`src/rtl/draw_arbiter.sv`:
```
// rtl/draw_arbiter.sv - round-robin owner of the VGA pixel port among NREQ drawing engines
// Optional watchdog abort enabled by defining DRAW_ARB_WATCHDOG_EN.
module draw_arbiter #(
  parameter int NREQ = 3,
  parameter int TO_W = 18
) (
  input  logic              clk,
  input  logic              rst_n,
  input  logic [NREQ-1:0]   req,
  output logic [NREQ-1:0]   ack,
  output logic [NREQ-1:0]   grant,
  output logic [NREQ-1:0]   eng_rst_n,
  output logic [NREQ-1:0]   eng_start,
  input  logic [NREQ-1:0]   eng_done,
  input  logic [8*NREQ-1:0] eng_x,
  input  logic [7*NREQ-1:0] eng_y,
  input  logic [3*NREQ-1:0] eng_colour,
  input  logic [NREQ-1:0]   eng_plot,
  output logic [7:0]        vga_x,
  output logic [6:0]        vga_y,
  output logic [2:0]        vga_colour,
  output logic              vga_plot,
  output logic              busy,
  output logic [NREQ-1:0]   err
);

  localparam int SW = (NREQ > 1) ? $clog2(NREQ) : 1;

  if (NREQ < 2 || NREQ > 8 || TO_W < 2) begin : g_param_check
    $error("draw_arbiter: NREQ must be 2..8 and TO_W at least 2");
  end

  typedef enum logic [1:0] {S_IDLE, S_ENG_RST, S_RUN, S_RELEASE} state_t;

  state_t          state_q, state_d;
  logic [SW-1:0]   sel_q, sel_d;
  logic [SW-1:0]   last_q, last_d;
  logic [SW-1:0]   pick_idx;
  logic            pick_found;
  logic [NREQ-1:0] sel_oh;
  logic            wd_expire;
  logic            wd_fired;

  assign sel_oh = NREQ'(1) << sel_q;

  // First requester strictly after the last one served, wrapping at NREQ.
  always_comb begin
    int idx;
    idx        = 0;
    pick_found = 1'b0;
    pick_idx   = '0;
    for (int k = 1; k <= NREQ; k++) begin
      idx = (int'(last_q) + k) % NREQ;
      if (!pick_found && req[idx]) begin
        pick_found = 1'b1;
        pick_idx   = SW'(idx);
      end
    end
  end

`ifdef DRAW_ARB_WATCHDOG_EN
  logic [TO_W-1:0] wd_q;
  logic            to_q;

  // Expiry is taken on the cycle the counter would reach all-ones.
  assign wd_expire = (state_q == S_RUN) && !eng_done[sel_q] &&
                     (wd_q == {{(TO_W-1){1'b1}}, 1'b0});
  assign wd_fired  = to_q;

  always_ff @(posedge clk) begin
    if (!rst_n) begin
      wd_q <= '0;
      to_q <= 1'b0;
    end else begin
      if (state_q == S_ENG_RST) begin
        wd_q <= '0;
      end else if (state_q == S_RUN) begin
        wd_q <= wd_q + 1'b1;
      end
      to_q <= wd_expire;
    end
  end
`else
  assign wd_expire = 1'b0;
  assign wd_fired  = 1'b0;
`endif

  always_ff @(posedge clk) begin
    if (!rst_n) begin
      state_q <= S_IDLE;
      sel_q   <= '0;
      last_q  <= SW'(NREQ - 1);
    end else begin
      state_q <= state_d;
      sel_q   <= sel_d;
      last_q  <= last_d;
    end
  end

  always_comb begin
    state_d    = state_q;
    sel_d      = sel_q;
    last_d     = last_q;
    grant      = '0;
    eng_start  = '0;
    eng_rst_n  = '1;
    ack        = '0;
    err        = '0;
    vga_x      = '0;
    vga_y      = '0;
    vga_colour = '0;
    vga_plot   = 1'b0;
    busy       = (state_q != S_IDLE);
    case (state_q)
      S_IDLE: begin
        if (pick_found) begin
          sel_d   = pick_idx;
          state_d = S_ENG_RST;
        end
      end
      S_ENG_RST: begin
        grant     = sel_oh;
        eng_rst_n = ~sel_oh;
        state_d   = S_RUN;
      end
      S_RUN: begin
        grant      = sel_oh;
        eng_start  = sel_oh;
        vga_x      = eng_x[8*int'(sel_q) +: 8];
        vga_y      = eng_y[7*int'(sel_q) +: 7];
        vga_colour = eng_colour[3*int'(sel_q) +: 3];
        vga_plot   = eng_plot[sel_q];
        if (eng_done[sel_q] || wd_expire) begin
          state_d = S_RELEASE;
        end
      end
      S_RELEASE: begin
        ack     = sel_oh;
        err     = wd_fired ? sel_oh : '0;
        last_d  = sel_q;
        state_d = S_IDLE;
      end
      default: state_d = S_IDLE;
    endcase
    // Reset holds every engine in reset and silences the port immediately.
    if (!rst_n) begin
      grant      = '0;
      eng_start  = '0;
      eng_rst_n  = '0;
      ack        = '0;
      err        = '0;
      busy       = 1'b0;
      vga_x      = '0;
      vga_y      = '0;
      vga_colour = '0;
      vga_plot   = 1'b0;
    end
  end

endmodule
```
`config.mk`:
```
export PLATFORM = asap7
export DESIGN_NAME = draw_arbiter
export DESIGN_NICKNAME = d
export VERILOG_FILES = /design/src/rtl/draw_arbiter.sv
export SDC_FILE = /design/constraint.sdc
export NUM_CORES = 1
export LEC_CHECK = 0
export BUFFER_PORTS_ARGS = -buffer_cell BUFx2_ASAP7_75t_R
export CAP_MARGIN = 5
export CORE_UTILIZATION = 45
export CORNER = TC
export DETAILED_ROUTE_END_ITERATION = 16
export PLACE_DENSITY = 0.87
export SYNTH_ARGS = -nofsm -noshare
export SYNTH_HDL_FRONTEND = slang
export SYNTH_SLANG_ARGS = --single-unit
```
`constraint.sdc`:
```
# times in ps, capacitances in fF
create_clock -name clk -period 380 [get_ports clk]
set_input_delay 76 -clock clk [delete_from_list [all_inputs] [get_ports clk]]
set_output_delay 76 -clock clk [all_outputs]
set_load 1 [all_outputs]
```
## After elaboration in Yosys (flattened, before gate mapping)

Index checks and enable logic that the tools add are counted.

| cells by class | value |
|---|---|
| add/sub/neg operators | 3 |
| muxes and demuxes | 39 |
| reductions and logical operators | 9 |
| order comparisons | 4 |
| div/mod/pow operators | 3 |
| multiply operators | 2 |
| equality and inequality tests | 5 |
| bitwise gates (word level) | 1 |
| shifts and indexed selects | 4 |

Operators by type and width:

| cell | count |
|---|---|
| $lt 32x4->1 const B | 3 |
| $mod 32x3->32 const B | 3 |
| $mux 3 | 10 |
| $shiftx 24x6->8 | 1 |
| $shiftx 21x6->7 | 1 |
| $mux 8 | 2 |
| $mux 1 | 14 |
| $mux 7 | 2 |
| $bmux 1 s2 | 5 |
| $mux 2 | 5 |
| $shiftx 9x5->3 | 1 |
| $pmux 2 s4 | 1 |
| $add 2x2->3 const B | 2 |
| $mul 3x2->5 const A | 1 |
| $eq 2x2->1 const B | 2 |
| $mul 2x2->4 const A | 1 |
| $ne 2x2->1 const B | 2 |
| $reduce_and 2->1 | 2 |
| $add 2x1->3 const B | 1 |
| $lt 2x3->1 const B | 1 |
| $not 3->3 | 1 |
| $shl 1x2->3 const A | 1 |
| $eq 2x1->1 const B | 1 |
| $logic_and 1x1->1 | 2 |
| 4 further kinds | 5 |

| storage, ports and cells | value |
|---|---|
| register bits after elaboration | 6 |
| memories kept | 0 |
| memory bits (read-only) | 0 |
| bits in writable memories | 0 |
| word-level logic and storage cells | 73 |
| bits in latches | 0 |

## Depth between registers and ports, before layout

Gate-level depths: netlist of run 1.

| depth | value |
|---|---|
| depth after elaboration | 14 |
| depth in mapped cells | 5 |

## Worst setup path before layout of run 1

Ideal clock, no wire load.

| path | value |
|---|---|
| path kind | register -> output |
| start | reg sel_q[1] |
| end | out vga_x[3] |
| path buffers | 1 |
| required time | 304.0 ps |
| slack | 111.7 ps |
| arrival | 192.3 ps |
| stages on the path, launching flop included | 6 |
| cell sequence | DFFHQNx1 -> BUFx6f -> AND2x2 -> AO21x1 -> AO22x1 -> AND2x4 |

| between the ends | value |
|---|---|
| cells in the longest elaborated chain, start to end | 3 |

RTL lines:

| what | RTL line | RTL |
|---|---|---|
| start, declared | 36 | `logic [SW-1:0] sel_q, sel_d;` |
| start signal, assigned | 95 | `sel_q <= sel_d;` |
| $shiftx 24x6->8 | 129 | `vga_x = eng_x[8*int'(sel_q) +: 8];` |
| $mux 8 | 114 | `case (state_q)` |
| $mux 8 | 146 | `if (!rst_n) begin` |
| end, declared | 19 | `output logic [7:0] vga_x,` |

No other way between the ends.

## Worst setup path after layout of run 1

| path | value |
|---|---|
| start | reg sel_q[1] |
| end | out vga_y[5] |

| between the ends | value |
|---|---|
| cells in the longest elaborated chain, start to end | 4 |

RTL lines:

| what | RTL line | RTL |
|---|---|---|
| $mul 3x2->5 | 130 | `vga_y = eng_y[7*int'(sel_q) +: 7];` |
| $shiftx 21x6->7 | 130 |  |
| $mux 7 | 114 |  |
| $mux 7 | 146 |  |
| end, declared | 20 | `output logic [6:0] vga_y,` |

No other way between the ends.

==> impl_results.md, run 1 <==
- Die W: 7.92 µm
- Cells along the critical path: INVx3, NOR2x2, AO22x1, AND2x4, BUFx2
- Top_reg_cell synth: DFFHQNx1
- Area Overhead vs Synth: 48.2%
- Critical path's top delay family: flip-flops
- Iter 0 DRT Violations: 25
- Root buf cell: BUFx2
- Post-Syn Area per Cell: 0.106 µm²
- M3 wire length: 184 µm
- Critical path data required time: 304 ps
- Endpoints failing hold: 0
- Seq/Total Area, Yosys: 11.1%
- Placed Cells incl. Taps: 279
- Crit-path max cell delay: 76 ps
- Endpoints failing setup: 0
- Clock Latency Late Sink: 35 ps
- Clock power frac: 11.1%
- Area contributors post-synth: AND2x2 19%, AO22x1 14%, AO21x1 11%, DFFHQNx1 11%, AND2x4 8.3%
- Worst Path Max Fanout: 24
- M4 wire len: 81 µm
- Synth warn: 1
- Worst-path clk slew: 12 ps
- Routed Antenna Nets: 0
- DRC violations left: 0
- H-tree lvl count: 1
- Post-DR wirelength/cell: 1.63 µm
- Synthesis-stage register bit count: 6
- CP arrival: 286 ps
- Pre-CTS setup slack: 56.8 ps
- Power, Total: 129 µW
- Proportion of layout cells with a drive suffix above 1: 68.3%
- Die Area: 62.7 µm²
- Flop pwr share: 22.2%
- Post-Route Skew: 1.47 ps
- Slew @ Worst Pin: 123 ps
- Critical-path top delay cell: DFFHQNx1
- Largest net degree at the start of global routing: 25
- Area of the multi-input gates: 12.0 µm²
- GR Util All Layers: 8.97%
- Fill cells: 193
- M2 WL: 151 µm
- Post-synth ARST share: 0%
- Remaining Overflow, GRT: 0
- Row count: 21
- Max-Cap Viols: 0
- Synth Cell Area: 15.8 µm²
- Sw Pwr: 47.5 µW
- Crit start category: flop
- Global-route wire length before repair: 708 µm
- Crit path capture type: primary output
- IO buf count: 96
- Register Area: 1.75 µm²
- Post-Synthesis Cells: 149
- Num CTS Buffers: 3
- Die H: 7.92 µm
- P_leak: 0.0226 µW
- FMAX: 2760 MHz
- Routability congestion estimate from global placement: 0.538
- Setup_tns: 0 ps
- Synth cell types: 27
- Drt pass-1 iters: 2
- Peak supply drop: 0.00327 V
- IO Count: 100
- Maximum buffer depth of the clock tree: 2
- Share of the synthesized area in the top cell type: 19.4%
- Hold Crit Class: input pin to flop
- Slew HR: 61.6%
- Crit path kind: flop to primary output
- HPWL after DPL: 390 µm
- Status: completed
- Final net count: 307
- Most area-hungry cell type in the Yosys netlist: AND2x2
- Post-CTS sizing: 0
- Pwr/cell area: 5520 nW/µm²
- Max-slew violations: 0
- Fin crit period: 362 ps
- RSZ-0062 raised after global routing: false
- CTS tree: built
- Via-to-Cell Ratio: 6.03
- Gate power share: 66.7%
- Core Area: 33.4 µm²
- Vias: 1700
- CP bufs+invs: 2
- Diode count: 0
- Vias in the first global route: 1686
- Internal: 81.6 µW
- Starting density of the core: 47.3%
- Routed WL: 461 µm
- Final non-filler cell total: 282
- Final period util: 95.3%
- PnR worst setup slack: 17.8 ps
- Switching share of power: 36.8%
- CTS Sinks: 6
- Number of post-CTS setup repair buffers: 0
- CTS Hold Bufs: 0
==> power groups by stage <==
stage	clock network [µW]	logic [µW]	registers, µW
3_3_place_gp	0	85.5	29.0
5_1_grt	15.5	90.3	29.1
4_1_cts	14.5	86.4	28.7
2_1_floorplan	0	70.4	27.3
3_5_place_dp	0	86.2	29.1
6_report	14.4	86.2	28.6
==> synthesized netlist by cell type, types with 2 or more instances <==
| cell type | count |
|---|---|
| AND3x1 | 8 |
| OA21x2 | 3 |
| AOI21x1 | 2 |
| INVx1 | 9 |
| AO22x2 | 3 |
| NOR2x1 | 3 |
| AND2x4 | 9 |
| BUFx3 | 4 |
| BUFx2 | 7 |
| AO21x1 | 20 |
| OA211x2 | 4 |
| BUFx6f | 3 |
| AO22x1 | 17 |
| NAND2x1 | 5 |
| AND2x2 | 35 |
| DFFHQNx1 | 6 |
==> routing by layer <==
metal	up-vias	global-route usage (%)	share of wire (%)
M7	-	0	0
M6	0	0	0
M5	0	4.29	9.3
M4	46	5.10	18
M3	155	16.9	40
M2	806	18.0	33
M1	693	-	-
==> kinds of logic (layout without fill, tap and decap cells) <==
logic type | Yosys count | in the layout | synth area share [%]
AND/OR/NAND/NOR | 65 | 65 | 40.1
flip-flops | 6 | 6 | 11.1
buffers and inverters | 26 | 115 | 12.3
AO/OA/AOI/OAI | 51 | 51 | 36.2
other | 1 | 3 | 0.277
==> flip-flops by register name, indices dropped and copies added, names as in the netlist <==
signal / count
last_q: 2
state_q: 2
sel_q: 2
==> cell usage in the layout, fill, tap and decap left out <==
master and n:
AND2x2 35, AND2x4 9, AND3x1 8, AND4x1 1, AND4x2 1, AO21x1 20
AO221x1 1, AO22x1 17, AO22x2 3, AOI21x1 2, BUFx2 99, BUFx3 4
BUFx6f 1, DFFHQNx1 6, INVx1 9, INVx2 1, INVx3 1, NAND2x1 5
NOR2x1 3, NOR2x2 1, OA211x2 4, OA21x2 3, OA33x2 1, OR2x2 1
OR4x1 1, TIELOx1 3
==> through the flow <==
| step | hold slack, ps | util, % | instance area (µm²) |
|---|---|---|---|
| final | 70.1 | 70.1 | 23.4 |
| after global placement | 85.2 | 69.4 | 23.2 |
| after floorplan | 81.6 | - | 15.9 |
| after global routing | 69.4 | 70.1 | 23.4 |
| after CTS | 68.7 | 70.1 | 23.4 |
| after detailed placement | 86.3 | 69.4 | 23.2 |
==> area by class of cell <==
type                            count  area share (%)
Tap cell                           42            5.24
Tie cell                            3           0.561
Sequential cell                     6            7.48
Clock buffer                        3           0.935
Timing Repair Buffer              101            32.0
Inverter                           11            2.24
Multi-Input combinational cell    116            51.5
==> worst paths after layout <==
path	startpoint	end	slack [ps]	depth (start not counted)
max	sel_q[1]	vga_y[5]	18	5
min	rst_n	last_q[1]	70	2
max reg2reg	sel_q[1]	state_q[0]	135	4
min reg2reg	last_q[0]	last_q[0]	86	2
Power figures use the tool's default switching activity.
==> inputs of run 2 (changes only) <==
--- a/config.mk
+++ b/config.mk
@@ -11,6 +11,7 @@
 export CORNER = TC
 export DETAILED_ROUTE_END_ITERATION = 16
 export PLACE_DENSITY = 0.87
+export SLEW_MARGIN = 10
 export SYNTH_ARGS = -nofsm -noshare
 export SYNTH_HDL_FRONTEND = slang
 export SYNTH_SLANG_ARGS = --single-unit
==> constraint.sdc (replaced) <==
# times in ps, capacitances in fF
create_clock -name clk -period 380 [get_ports clk]
set_input_delay 19 -clock clk [delete_from_list [all_inputs] [get_ports clk]]
set_output_delay 19 -clock clk [all_outputs]
set_load 1 [all_outputs]
==> impl_results.md, run 2 (synthesis gave the netlist of run 1 again) <==
- Area Overhead vs Synth: 46.8%
- Crit-path max cell delay: 89 ps
- Peak supply drop: 0.00330 V
- IO Count: 100
- Endpoints failing setup: 0
- P_leak: 0.0221 µW
- PnR worst setup slack: 57.4 ps
- Routed WL: 468 µm
- Maximum buffer depth of the clock tree: 2
- Final Cell Area: 23.2 µm²
- Vias in the first global route: 1710
- Status: completed
- Largest net degree at the start of global routing: 28
- Critical path data required time: 361 ps
- Routed Antenna Nets: 0
- Clock Latency Late Sink: 37 ps
- Most common cell after layout, fill and taps aside: BUFx2
- IO buf count: 96
- Cell Area, Placed: 22.9 µm²
- Power, Total: 128 µW
- Hold Crit Class: input pin to flop
- CTS tree: built
- Pre-CTS setup slack: 99.6 ps
- Top flop regs: last_q x2, sel_q x2, state_q x2
- Most frequent cells in the layout: 99 x BUFx2, 35 x AND2x2, 20 x AO21x1
- Crit path capture type: primary output
- Pwr/cell area: 5550 nW/µm²
- Max-Cap Viols: 0
- H-tree lvl count: 1
- Row count: 21
- Die W: 7.92 µm
- Via-to-Cell Ratio: 6.14
- Slew HR: 71.3%
- Number of post-CTS setup repair buffers: 0
- Setup_tns: 0 ps
- Endpoints failing hold: 0
- Root buf cell: BUFx2
- Critical-path top delay cell: DFFHQNx1
- CTS Sinks: 6
- HPWL after DPL: 379 µm
- Worst-path clk slew: 13 ps
- Fin crit period: 323 ps
- Num CTS Buffers: 3
- Final net count: 305
- Die H: 7.92 µm
- Post-DR wirelength/cell: 1.67 µm
- Routability congestion estimate from global placement: 0.538
- Proportion of layout cells with a drive suffix above 1: 68.1%
- Post-Route Skew: 1.61 ps
- Vias: 1719
- Die Area: 62.7 µm²
- Core Area: 33.4 µm²
- CP arrival: 304 ps
- Cells along the critical path: INVx3, NOR2x2, AO22x1, AND2x4, BUFx2
- Post-CTS sizing: 0
- FMAX: 3100 MHz
- Worst Path Max Fanout: 24
- Diode count: 0
- Crit path kind: flop to primary output
- Slew @ Worst Pin: 91.7 ps
- Remaining Overflow, GRT: 0
- Drt pass-1 iters: 3
- Starting density of the core: 47.3%
- Global-route wire length before repair: 705 µm
- DRC violations left: 0
- Crit start category: flop
- Max-slew violations: 0
- CTS Hold Bufs: 0
- Final period util: 84.9%
- GR Util All Layers: 8.92%
- Iter 0 DRT Violations: 34
- RSZ-0062 raised after global routing: false
- Final core utilization: 69.4%
run 2: metrics by stage:
step	std cells	hold slack, ps
final	280	11.0
after global routing	280	12.3
after CTS	280	10.4
after detailed placement	277	51.0
after global placement	277	50.8
after floorplan	151	28.3
run 2: where the power goes:
part           internal (µW)  switching, µW  total (µW)  leakage (µW)
Sequential              23.1           4.76        27.9       0.00134
Combinational           49.2           36.3        85.5        0.0205
Clock                   8.01           7.05        15.1      0.000205
Total                   80.4           48.1         128        0.0221
run 2: layout make-up:
type,instances,area [µm²]
fill,219,10.2
multi-input combinational,116,12.0
sequential,6,1.75
clock buffer,3,0.219
inverter,11,0.525
tie,3,0.131
tap,42,1.22
timing repair buffer,99,7.26
run 2: final timing paths:
check | start | end | slack [ps] | cells past startpoint
worst max-delay path | sel_q[1] | vga_x[0] | 57 | 5
worst min register to register | state_q[1] | state_q[1] | 87 | 3
worst max register to register | sel_q[1] | state_q[0] | 119 | 4
worst min-delay path | rst_n | last_q[1] | 11 | 2
run 2: worst max-delay path: cells and delay by family, from the launching register on:
family	cells	cell delay [ps]
AOI/OAI and AO/OA	1	41
buffers and inverters	2	64
DFF	1	89
and+or+nand+nor	2	70
run 2: per-layer routing:
metal  up-vias  routed length, µm  GRT usage (%)
M7           -                  0              0
M6           0                  0              0
M5           0                 39           3.50
M4          45                 90           6.20
M3         169                187           16.7
M2         816                150           17.6
M1         689                  -              -
==> inputs of run 3 (changes only) <==
--- a/config.mk
+++ b/config.mk
@@ -5,12 +5,13 @@
 export SDC_FILE = /design/constraint.sdc
 export NUM_CORES = 1
 export LEC_CHECK = 0
+export ABC_AREA = 1
 export BUFFER_PORTS_ARGS = -buffer_cell BUFx2_ASAP7_75t_R
 export CAP_MARGIN = 5
-export CORE_UTILIZATION = 45
+export CORE_UTILIZATION = 38
 export CORNER = TC
 export DETAILED_ROUTE_END_ITERATION = 16
-export PLACE_DENSITY = 0.87
+export PLACE_DENSITY = 0.78
 export SLEW_MARGIN = 10
 export SYNTH_ARGS = -nofsm -noshare
 export SYNTH_HDL_FRONTEND = slang
==> constraint.sdc (replaced) <==
# times in ps, capacitances in fF
create_clock -name clk -period 270 [get_ports clk]
set_input_delay 13.5 -clock clk [delete_from_list [all_inputs] [get_ports clk]]
set_output_delay 13.5 -clock clk [all_outputs]
set_load 1 [all_outputs]
==> impl_results.md, run 3 <==
- Synth cell types: 27
- Most common cell after layout, fill and taps aside: BUFx2
- Top-count cell post-synth: AO22x1
- Synth warn: 1
- Hold path startpoint: eng_done[2]
- Crit path kind: flop to primary output
- CTS Hold Bufs: 0
- Fin crit period: 264 ps
- IO buf count: 96
- Seq/Total Area, Yosys: 10.9%
- Vias: 1823
- Post-synth ARST share: 0%
- Root buf cell: BUFx2
- Routed Antenna Nets: 0
- IO Count: 100
- Remaining Overflow, GRT: 0
- Routability congestion estimate from global placement: 0.536
- Num CTS Buffers: 3
- DRC violations left: 0
- FMAX: 3780 MHz
- Crit-path max cell delay: 65 ps
- Status: completed
- Max-slew violations: 0
- Final non-filler cell total: 297
- Clock Latency Late Sink: 35 ps
- CP bufs+invs: 3
- XOR/XNOR Fraction of Synth Area: 0%
- Post-Route Skew: 1.52 ps
- Area contributors post-synth: AO22x1 14%, DFFHQNx1 11%, AND2x2 8.7%, AND3x1 8.7%, AO21x1 8.2%
- Final period util: 97.9%
- Iter 0 DRT Violations: 19
- Placed Cells incl. Taps: 284
- Worst-path clk slew: 12 ps
- RSZ-0062 raised after global routing: true
- Synth Cell Area: 16.0 µm²
- Endpoints failing hold: 0
- Final Cell Area: 25.2 µm²
- Worst Path Max Fanout: 12
- Via-to-Cell Ratio: 6.14
- GR Util All Layers: 8.09%
- Post-Syn Area per Cell: 0.108 µm²
- Crit path capture type: primary output
- Critical-path top delay cell: DFFHQNx1
- RR Startpoint: last_q[1]
- Drt pass-1 iters: 3
- CTS tree: built
- Peak supply drop: 0.00415 V
- Proportion of layout cells with a drive suffix above 1: 58.2%
- Core Area: 39.9 µm²
- Die H: 8.49 µm
- Max-Cap Viols: 0
- Maximum buffer depth of the clock tree: 2
- Vias in the first global route: 1601
- Largest family of logic cells by synthesized area: compound AO/OA/AOI/OAI gates
- CP arrival: 251 ps
- CTS Sinks: 6
- Endpoints failing setup: 0
- Share of the synthesized area in the top cell type: 13.9%
- Largest net degree at the start of global routing: 24
- Top flop regs: last_q x2, sel_q x2, state_q x2
- Synthesis-stage register bit count: 6
- HPWL after DPL: 428 µm
- Die Area: 72.1 µm²
- Most frequent cells in the layout: 99 x BUFx2, 17 x AO22x1, 15 x AND3x1, 15 x AND2x2, 15 x AO21x1
- Starting density of the core: 40.1%
- H-tree lvl count: 1
- Area Overhead vs Synth: 57.1%
- Post-DR wirelength/cell: 1.73 µm
- Global-route wire length before repair: 745 µm
- Setup crit start: sel_q[1]
- Synth cell count leaders: 17 x AO22x1, 16 x AND2x2, 16 x AND3x1
- Row count: 23
- Cell Area, Placed: 23.9 µm²
- Pwr/cell area: 13800 nW/µm²
- Cells along the critical path: INVx2, NOR2x1, BUFx6f, AO22x1, AO21x1, AND2x2, BUFx2
- Crit start category: flop
- Routed WL: 513 µm
- Simple-Gate Fraction of Synth Area: 37.4%
- Diode count: 0
- Most area-hungry cell type in the Yosys netlist: AO22x1
- Power, Total: 348 µW
- Hold Crit Class: input pin to flop
- Final net count: 318
- Post-synthesis compound-gate area fraction: 40.3%
- Slew HR: 78.1%
- Post-Synthesis Cells: 148
- Critical path data required time: 257 ps
- Critical path's top delay family: flip-flops
- Slew @ Worst Pin: 70.2 ps
- Adder-Cell Fraction of Synth Area: 0%
- P_leak: 0.0229 µW
- Die W: 8.49 µm
- Top_reg_cell synth: DFFHQNx1
- Final core utilization: 63.0%
run 3: routing by layer:
layer,wire [µm],global-route usage (%),vias to the layer above
M7,0,0,-
M6,0,0,0
M5,47,2.13,0
M4,97,4.53,44
M3,198,15.0,166
M2,170,17.9,876
M1,-,-,737
run 3: tightest hold or removal path, stage by stage:
cell and delay [ps]:
BUFx2 16, AOI221x1 15, OAI22x1 10
run 3: final timing paths:
kind | depth (start not counted) | slack (ps) | to
setup / recovery | 7 | 6 | vga_plot
hold reg to reg | 2 | 92 | last_q[0]
setup reg to reg | 8 | 11 | sel_q[0]
hold / removal | 3 | 7 | state_q[0]
run 3: power breakdown:
| part | internal (µW) | switching [µW] | total, µW |
|---|---|---|---|
| sequential | 41.0 | 11.8 | 52.8 |
| clock | 11.2 | 8.92 | 20.2 |
| combinational | 139 | 136 | 275 |
run 3: what timing repair did:
action | CTS | global route
cloned | 0 | 1
gates resized for setup | 4 | 2
pin swaps | 0 | 1
setup buffers | 1 | 8
endpoints found under the setup margin | 21 | 14
run 3: stage by stage:
stage	setup slack [ps]	setup TNS (ps)	hold WS [ps]
6_report	5.61	0	6.89
5_1_grt	-3.77	-22.6	6.45
4_1_cts	-2.55	-16.0	6.48
3_5_place_dp	6.46	0	44.3
3_3_place_gp	14.4	0	45.3
2_1_floorplan	22.2	0	23.0
run 3: final cells by class:
cell class,count,area (µm²)
Tap cell,46,1.34
Fill cell,235,14.8
Clock buffer,3,0.219
Tie cell,3,0.131
Sequential cell,6,1.75
Multi-Input combinational cell,114,12.6
Timing Repair Buffer,111,8.37
Inverter,14,0.758
run 3: kinds of logic after synthesis:
logic type | Yosys count
other | 1
AOI/OAI and AO/OA | 55
buffers and inverters | 27
and+or+nand+nor | 59
DFF | 6
